--- src/rtl/mux_scan_sequencer_pkg.sv ---
// ---------------------------------------------------------------------------
// mux_scan_pkg
// Shared types and constants for the mux scan sequencer: the FSM state enum,
// the channel count, the select and counter widths and the default data width.
// ---------------------------------------------------------------------------
package mux_scan_pkg;

    localparam int NUM_CH         = 8;
    localparam int SEL_W          = 3;
    localparam int CNT_W          = 8;
    localparam int DEFAULT_DATA_W = 4;

    typedef enum logic [1:0] {
        IDLE,
        SETTLE,
        HOLD
    } state_t;

endpackage

--- src/rtl/mux_scan_sequencer_if.sv ---
// ---------------------------------------------------------------------------
// mux_scan_sequencer_if
// Valid/ready sample port of the scan sequencer.
//   sample_data  : captured mux output
//   sample_ch    : channel that sample_data was taken from
//   sample_valid : sample available
//   sample_ready : consumer accepts the sample
// The master modport is the sequencer side and the slave modport is the
// consumer side.
// ---------------------------------------------------------------------------
interface mux_scan_sequencer_if #(
    parameter int DATA_W = mux_scan_pkg::DEFAULT_DATA_W
);
    import mux_scan_pkg::*;

    logic [DATA_W-1:0] sample_data;
    logic [SEL_W-1:0]  sample_ch;
    logic              sample_valid;
    logic              sample_ready;

    modport master (
        output sample_data,
        output sample_ch,
        output sample_valid,
        input  sample_ready
    );

    modport slave (
        input  sample_data,
        input  sample_ch,
        input  sample_valid,
        output sample_ready
    );

endinterface

--- src/rtl/mux_scan_sequencer_next_ch_finder.sv ---
// ---------------------------------------------------------------------------
// next_ch_finder
// Combinational search for the lowest enabled channel relative to a
// reference channel.
//   mask        : channel enable bits, bit n = channel n
//   cur_ch      : reference channel
//   include_cur : 1 = cur_ch itself may be returned, 0 = strictly above it
//   found       : an enabled channel exists in the searched range
//   next_ch     : lowest such channel (0 when found is 0)
// ---------------------------------------------------------------------------
module next_ch_finder
    import mux_scan_pkg::*;
(
    input  logic [NUM_CH-1:0] mask,
    input  logic [SEL_W-1:0]  cur_ch,
    input  logic              include_cur,
    output logic              found,
    output logic [SEL_W-1:0]  next_ch
);

    // Walk from the top down so that the last hit written is the lowest one.
    always_comb begin
        found   = 1'b0;
        next_ch = '0;
        for (int i = NUM_CH - 1; i >= 0; i--) begin
            if (mask[i] && ((SEL_W'(i) > cur_ch) ||
                            (include_cur && (SEL_W'(i) == cur_ch)))) begin
                found   = 1'b1;
                next_ch = SEL_W'(i);
            end
        end
    end

endmodule

--- src/rtl/mux_scan_sequencer.sv ---
// ---------------------------------------------------------------------------
// mux_scan_sequencer
// Steps the 8-to-1 mux select lines through every enabled channel in
// ascending order, waits DWELL settle cycles on each channel, captures the
// mux output and offers it with its channel number on a valid/ready port.
// Each start request runs one pass.
//   clk, rst_n          : clock, asynchronous active-low reset
//   start, stop         : begin a pass (only when idle) / abort a pass
//   ch_mask             : channel enables, latched at start
//   sel_a, sel_b, sel_c : mux select, {sel_a,sel_b,sel_c} = channel
//   z_in                : mux output
//   smp                 : sample port (data, channel, valid, ready)
//   busy, done          : pass in progress / one-cycle end-of-pass pulse
// DWELL must lie in 1..255. Every output comes straight from a register.
// ---------------------------------------------------------------------------
module mux_scan_sequencer
    import mux_scan_pkg::*;
#(
    parameter int DWELL  = 4,
    parameter int DATA_W = DEFAULT_DATA_W
) (
    input  logic                 clk,
    input  logic                 rst_n,
    input  logic                 start,
    input  logic                 stop,
    input  logic [NUM_CH-1:0]    ch_mask,
    output logic                 sel_a,
    output logic                 sel_b,
    output logic                 sel_c,
    input  logic [DATA_W-1:0]    z_in,
    mux_scan_sequencer_if.master smp,
    output logic                 busy,
    output logic                 done
);

    localparam logic [CNT_W-1:0] LAST_CNT = CNT_W'(DWELL - 1);

    state_t              state_q, state_d;
    logic [SEL_W-1:0]    sel_q, sel_d;
    logic [CNT_W-1:0]    cnt_q, cnt_d;
    logic [NUM_CH-1:0]   mask_q, mask_d;
    logic [DATA_W-1:0]   data_q, data_d;
    logic [SEL_W-1:0]    ch_q, ch_d;
    logic                valid_q, valid_d;
    logic                busy_q, busy_d;
    logic                done_q, done_d;

    logic [NUM_CH-1:0]   find_mask;
    logic [SEL_W-1:0]    find_cur;
    logic                find_incl;
    logic                find_found;
    logic [SEL_W-1:0]    find_ch;

    // One finder serves both searches: in IDLE it looks at the live mask
    // from channel 0 inclusive, otherwise at the latched mask strictly above
    // the channel currently selected.
    assign find_incl = (state_q == IDLE);
    assign find_mask = find_incl ? ch_mask : mask_q;
    assign find_cur  = find_incl ? '0 : sel_q;

    next_ch_finder u_finder (
        .mask        (find_mask),
        .cur_ch      (find_cur),
        .include_cur (find_incl),
        .found       (find_found),
        .next_ch     (find_ch)
    );

    // stop overrides everything, including a start in IDLE and a handshake
    // in HOLD; it leaves sel and the last sample untouched.
    always_comb begin
        state_d = state_q;
        sel_d   = sel_q;
        cnt_d   = cnt_q;
        mask_d  = mask_q;
        data_d  = data_q;
        ch_d    = ch_q;
        valid_d = valid_q;
        busy_d  = busy_q;
        done_d  = 1'b0;

        if (stop) begin
            state_d = IDLE;
            valid_d = 1'b0;
            busy_d  = 1'b0;
        end else begin
            case (state_q)
                IDLE: begin
                    if (start) begin
                        if (find_found) begin
                            mask_d  = ch_mask;
                            sel_d   = find_ch;
                            cnt_d   = '0;
                            busy_d  = 1'b1;
                            state_d = SETTLE;
                        end else begin
                            done_d = 1'b1;
                        end
                    end
                end

                SETTLE: begin
                    if (cnt_q == LAST_CNT) begin
                        data_d  = z_in;
                        ch_d    = sel_q;
                        valid_d = 1'b1;
                        state_d = HOLD;
                    end
                    if (cnt_q != '1) begin
                        cnt_d = cnt_q + CNT_W'(1);
                    end
                end

                HOLD: begin
                    if (smp.sample_ready) begin
                        valid_d = 1'b0;
                        if (find_found) begin
                            sel_d   = find_ch;
                            cnt_d   = '0;
                            state_d = SETTLE;
                        end else begin
                            busy_d  = 1'b0;
                            done_d  = 1'b1;
                            state_d = IDLE;
                        end
                    end
                end

                default: begin
                    state_d = IDLE;
                end
            endcase
        end
    end

    always_ff @(posedge clk or negedge rst_n) begin
        if (!rst_n) begin
            state_q <= IDLE;
            sel_q   <= '0;
            cnt_q   <= '0;
            mask_q  <= '0;
            data_q  <= '0;
            ch_q    <= '0;
            valid_q <= 1'b0;
            busy_q  <= 1'b0;
            done_q  <= 1'b0;
        end else begin
            state_q <= state_d;
            sel_q   <= sel_d;
            cnt_q   <= cnt_d;
            mask_q  <= mask_d;
            data_q  <= data_d;
            ch_q    <= ch_d;
            valid_q <= valid_d;
            busy_q  <= busy_d;
            done_q  <= done_d;
        end
    end

    assign {sel_a, sel_b, sel_c} = sel_q;
    assign smp.sample_data       = data_q;
    assign smp.sample_ch         = ch_q;
    assign smp.sample_valid      = valid_q;
    assign busy                  = busy_q;
    assign done                  = done_q;

endmodule

--- src/flat_wrapper.sv ---
// flat-port wrapper written by rule: the top's interface ports become plain ports
module mux_scan_sequencer_flat import mux_scan_pkg::*;
#(
    parameter int DWELL  = 4,
    parameter int DATA_W = DEFAULT_DATA_W
)
  (clk, rst_n, start, stop, ch_mask, sel_a, sel_b, sel_c, z_in, busy, done, smp_sample_data, smp_sample_ch, smp_sample_valid, smp_sample_ready);
  mux_scan_sequencer_if #(.DATA_W(DATA_W)) smp_i ();
  input  logic clk;
  input  logic rst_n;
  input  logic start;
  input  logic stop;
  input  logic [NUM_CH-1:0] ch_mask;
  output logic sel_a;
  output logic sel_b;
  output logic sel_c;
  input  logic [DATA_W-1:0] z_in;
  output logic busy;
  output logic done;
  output wire logic [$bits(smp_i.sample_data)-1:0] smp_sample_data;
  output wire logic [$bits(smp_i.sample_ch)-1:0] smp_sample_ch;
  output wire logic [$bits(smp_i.sample_valid)-1:0] smp_sample_valid;
  input wire logic [$bits(smp_i.sample_ready)-1:0] smp_sample_ready;
  assign smp_sample_data = smp_i.sample_data;
  assign smp_sample_ch = smp_i.sample_ch;
  assign smp_sample_valid = smp_i.sample_valid;
  assign smp_i.sample_ready = smp_sample_ready;
  mux_scan_sequencer #(.DWELL(DWELL), .DATA_W(DATA_W)) u_core (.clk(clk), .rst_n(rst_n), .start(start), .stop(stop), .ch_mask(ch_mask), .sel_a(sel_a), .sel_b(sel_b), .sel_c(sel_c), .z_in(z_in), .smp(smp_i), .busy(busy), .done(done));
endmodule
--- config.mk ---
export PLATFORM = asap7
export DESIGN_NAME = mux_scan_sequencer_flat
export DESIGN_NICKNAME = d
export VERILOG_FILES = /design/src/rtl/mux_scan_sequencer_pkg.sv /design/src/rtl/mux_scan_sequencer_if.sv /design/src/rtl/mux_scan_sequencer_next_ch_finder.sv /design/src/rtl/mux_scan_sequencer.sv /design/src/flat_wrapper.sv
export SDC_FILE = /design/constraint.sdc
export NUM_CORES = 1
export LEC_CHECK = 0
export BUFFER_PORTS_ARGS = -buffer_cell BUFx2_ASAP7_75t_R
export CORE_MARGIN = 1
export CORE_UTILIZATION = 30
export CORNER = BC
export CTS_CLUSTER_DIAMETER = 30
export DETAILED_ROUTE_END_ITERATION = 10
export GPL_TIMING_DRIVEN = 0
export HOLD_SLACK_MARGIN = 12.0
export PLACE_DENSITY = 0.47
export SYNTH_ARGS = -nofsm -noshare
export SYNTH_HDL_FRONTEND = slang
export SYNTH_HIERARCHICAL = 1
export SYNTH_MINIMUM_KEEP_SIZE = 0
export SYNTH_SLANG_ARGS = --single-unit
--- constraint.sdc ---
# times in ps, capacitances in fF
create_clock -name clk -period 500 [get_ports clk]
set_input_delay 100 -clock clk [delete_from_list [all_inputs] [get_ports clk]]
set_output_delay 100 -clock clk [all_outputs]
set_load 2 [all_outputs]
==> run metrics <==
status complete, no violations; Post-DP Area 34.6 um2; port bufs 29; Yosys warning count 34; PD cells 11600 nW/um2; Commonest cells post-synth DFFASRHQNx1 (31), INVx1 (30), AO21x1 (28); top_reg_cell synth DFFASRHQNx1; worst reg2reg path depth 16; # rows 36; post-route setup TNS 0 ps; Post-CTS Setup Inserts 0; Avg Cell Area, Syn about 0.13 um2; Hold Path Class flop to flop; fin nets 308; DRC 0; Iter 0 DRT Violations 34; Max clock buf depth 2; Root Driver BUFx2; Netlist Area Pre-Place 29.0 um2; most common cell in the synthesized netlist DFFASRHQNx1; Worst setup SP type flop; Ports 30; sequential share of the synthesized area 0.405; Avg WL per Cell between 1.5 and 2 um; Worst slew margin 0.674; GR Overflow Total 0; DP HPWL around 420 um; area of the die 140 um2; vias per cell 5.70; leakage 17.1 nW; Seq cells post-synth 31; DP Cell Count 356; fin area between 30 and 40 um2; critical path arrival roughly 440 ps; fin. max-slew vios 0; maximum VDD drop approximately 2.3 mV; CP max stage cell DFFASRHQNx1; Final setup viols 0; reg2reg start u_core/state_q[0]$_DFFE_PN0P_; critical path, cell by cell BUFx2 -> NAND2x1 -> INVx2 -> BUFx2 -> NOR2x1 -> AO21x1 -> OR2x4 -> OA211x2 -> OA22x2 -> NOR2x1 -> NAND2x1 -> AND2x2 -> OA21x2 -> OA221x2 -> AND5x1 -> OR3x2; overall routing resource usage 0.0511; Crit. path cell count 16; worst setup path category flop to flop; CTS Buf Count 5; setup slack, reg-to-reg 94 ps; origin of the worst setup path u_core/state_q[0]$_DFFE_PN0P_; CTS tree built; Worst-Skew Late Latency 39 ps; TritonRoute pass-1 iters 2; GPL Wtd Cong roughly 0.53; cell count after synthesis 225; Worst EP required 536 ps; largest net degree at the start of global routing 32; fillers 535; Worst-path clk slew 26 ps; Final ANT Viol Nets 0; fin util 0.372; clk sink count 31; Core ar. roughly 95 um2; Die W 11.8 um; Worst Clk Skew 3.54 ps; H-tree depth 2; share of layout cells above drive strength 1 0.315; Critical Path Fanout Max 10; Worst path top cell family by delay simple AND/OR/NAND/NOR gates; unrepaired setup endpoints after global routing false; Worst-Margin Slew 104 ps; Layout Cells excl Fill 364; CP peak stage delay 42 ps; CP Buf/Inv Count 3; Post-Route WL approximately 570 um; achievable frequency 2470 MHz; diode count 0; maxcap violations 0; PostCTS Resize Cnt 0; vias in the first global route 1941; synth unique cells 33; Layout area overhead 21.7%; Worst Setup End Kind flop; die span in y 11.8 um; final hold viol count 0; global-route wire length before repair 902 um; capturing point of the worst reg2reg path u_core/cnt_q[3]$_DFFE_PN0P_; CP endpoint u_core/cnt_q[3]$_DFFE_PN0P_; synth top area cells DFFASRHQNx1 (40%), AO21x1 (8.4%), NOR2x1 (7.8%); initial core utilization 0.306; share of the synthesized area in the top cell type 0.405; crit share post-route 0.811; vias after detailed routing 2074; area leader, netlist DFFASRHQNx1; FFs w/ async S/R, synth 1.00; min Tclk post-route 406 ps; hold_buf cts 0
## worst min-delay path by stage
stage | from | end | slack [ps] | cells past startpoint
after CTS | u_core/busy$_DFFE_PN0P_ | u_core/busy$_DFFE_PN0P_ | 39 | 1
after floorplan | u_core/busy$_DFFE_PN0P_ | u_core/busy$_DFFE_PN0P_ | 37 | 1
after global routing | u_core/busy$_DFFE_PN0P_ | u_core/busy$_DFFE_PN0P_ | 41 | 1
after global placement | u_core/busy$_DFFE_PN0P_ | u_core/busy$_DFFE_PN0P_ | 39 | 1
final | u_core/busy$_DFFE_PN0P_ | u_core/busy$_DFFE_PN0P_ | 39 | 1
after detailed placement | u_core/busy$_DFFE_PN0P_ | u_core/busy$_DFFE_PN0P_ | 38 | 1
## layout by cell type, fill, tap and decap left out, drive strengths merged, types with 3 or more instances in the layout
| cell | instances |
|---|---|
| OR3 | 12 |
| AOI21 | 5 |
| INV | 35 |
| BUF | 42 |
| AND2 | 14 |
| AND3 | 7 |
| AO22 | 3 |
| NOR2 | 26 |
| TIEHI | 31 |
| OAI22 | 4 |
| OA21 | 16 |
| OA211 | 5 |
| DFFASRHQN | 31 |
| NAND2 | 14 |
| AO21 | 28 |
## flip-flops by register name (all words and copies together) (netlist names)
name and count:
u_core/busy 1, u_core/cnt_q 8, u_core/done 1, u_core/mask_q 8, u_core/sel_q 3, u_core/smp.sample_ch 3
u_core/smp.sample_data 4, u_core/smp.sample_valid 1, u_core/state_q 2
## layer usage
| metal | track usage | part of all wire | routed length (um) |
|---|---|---|---|
| M2 | 0.123 | 0.47 | 266 |
| M3 | 0.0923 | 0.44 | 251 |
| M4 | 0.0198 | 0.065 | 37 |
| M5 | 0.0166 | 0.030 | 17 |
| M6 | 0 | 0 | 0 |
| M7 | 0 | 0 | 0 |
## worst reg2reg max path, stage delays in order (launching register included)
cell	delay [ps]
DFFASRHQNx1	42
BUFx2	23
NAND2x1	20
INVx2	22
BUFx2	30
NOR2x1	11
AO21x1	27
OR2x4	28
OA211x2	27
OA22x2	22
NOR2x1	9
NAND2x1	15
AND2x2	22
OA21x2	17
OA221x2	38
AND5x1	26
OR3x2	24
## where the power goes
part / internal (mW) / switching [mW] / leakage (nW)
Sequential: 0.119 / 0.0231 / 3.44
Clock: 0.0299 / 0.0381 / 0.576
Combinational: 0.0976 / 0.102 / 13.1
Total: 0.247 / 0.164 / 17.1
## kinds of logic (layout without fill, tap and decap cells)
| logic type | Yosys count | count (layout) | synth area share |
|---|---|---|---|
| AND/OR/NAND/NOR | 84 | 84 | 0.266 |
| AO/OA/AOI/OAI | 67 | 67 | 0.245 |
| buffers and inverters | 40 | 77 | 0.0738 |
| other | 1 | 31 | 0.00151 |
| flip-flops | 31 | 31 | 0.405 |
| adder cells (fa/ha/maj) | 2 | 2 | 0.00904 |
## cell type report
class / instances / area, um2 / share of cell area
clock inverter: 2 / 0.175 / 0.00495
sequential: 31 / 11.8 / 0.333
buffer: 7 / 0.612 / 0.0173
timing repair buffer: 29 / 2.11 / 0.0598
multi-input combinational: 153 / 15.1 / 0.427
tie: 31 / 1.36 / 0.0384
tap: 72 / 2.10 / 0.0594
inverter: 33 / 1.53 / 0.0433
clock buffer: 6 / 0.598 / 0.0169
## through the flow
stage / setup slack (ps) / hold WS, ps / power (mW)
3_3_place_gp: 98.5 / 38.5 / 0.346
2_1_floorplan: 124 / 37.0 / 0.308
4_1_cts: 95.8 / 38.8 / 0.415
3_5_place_dp: 98.7 / 38.2 / 0.347
6_report: 94.4 / 38.9 / 0.411
5_1_grt: 81.2 / 40.7 / 0.428
No activity file was read; power rests on OpenSTA's default activity.
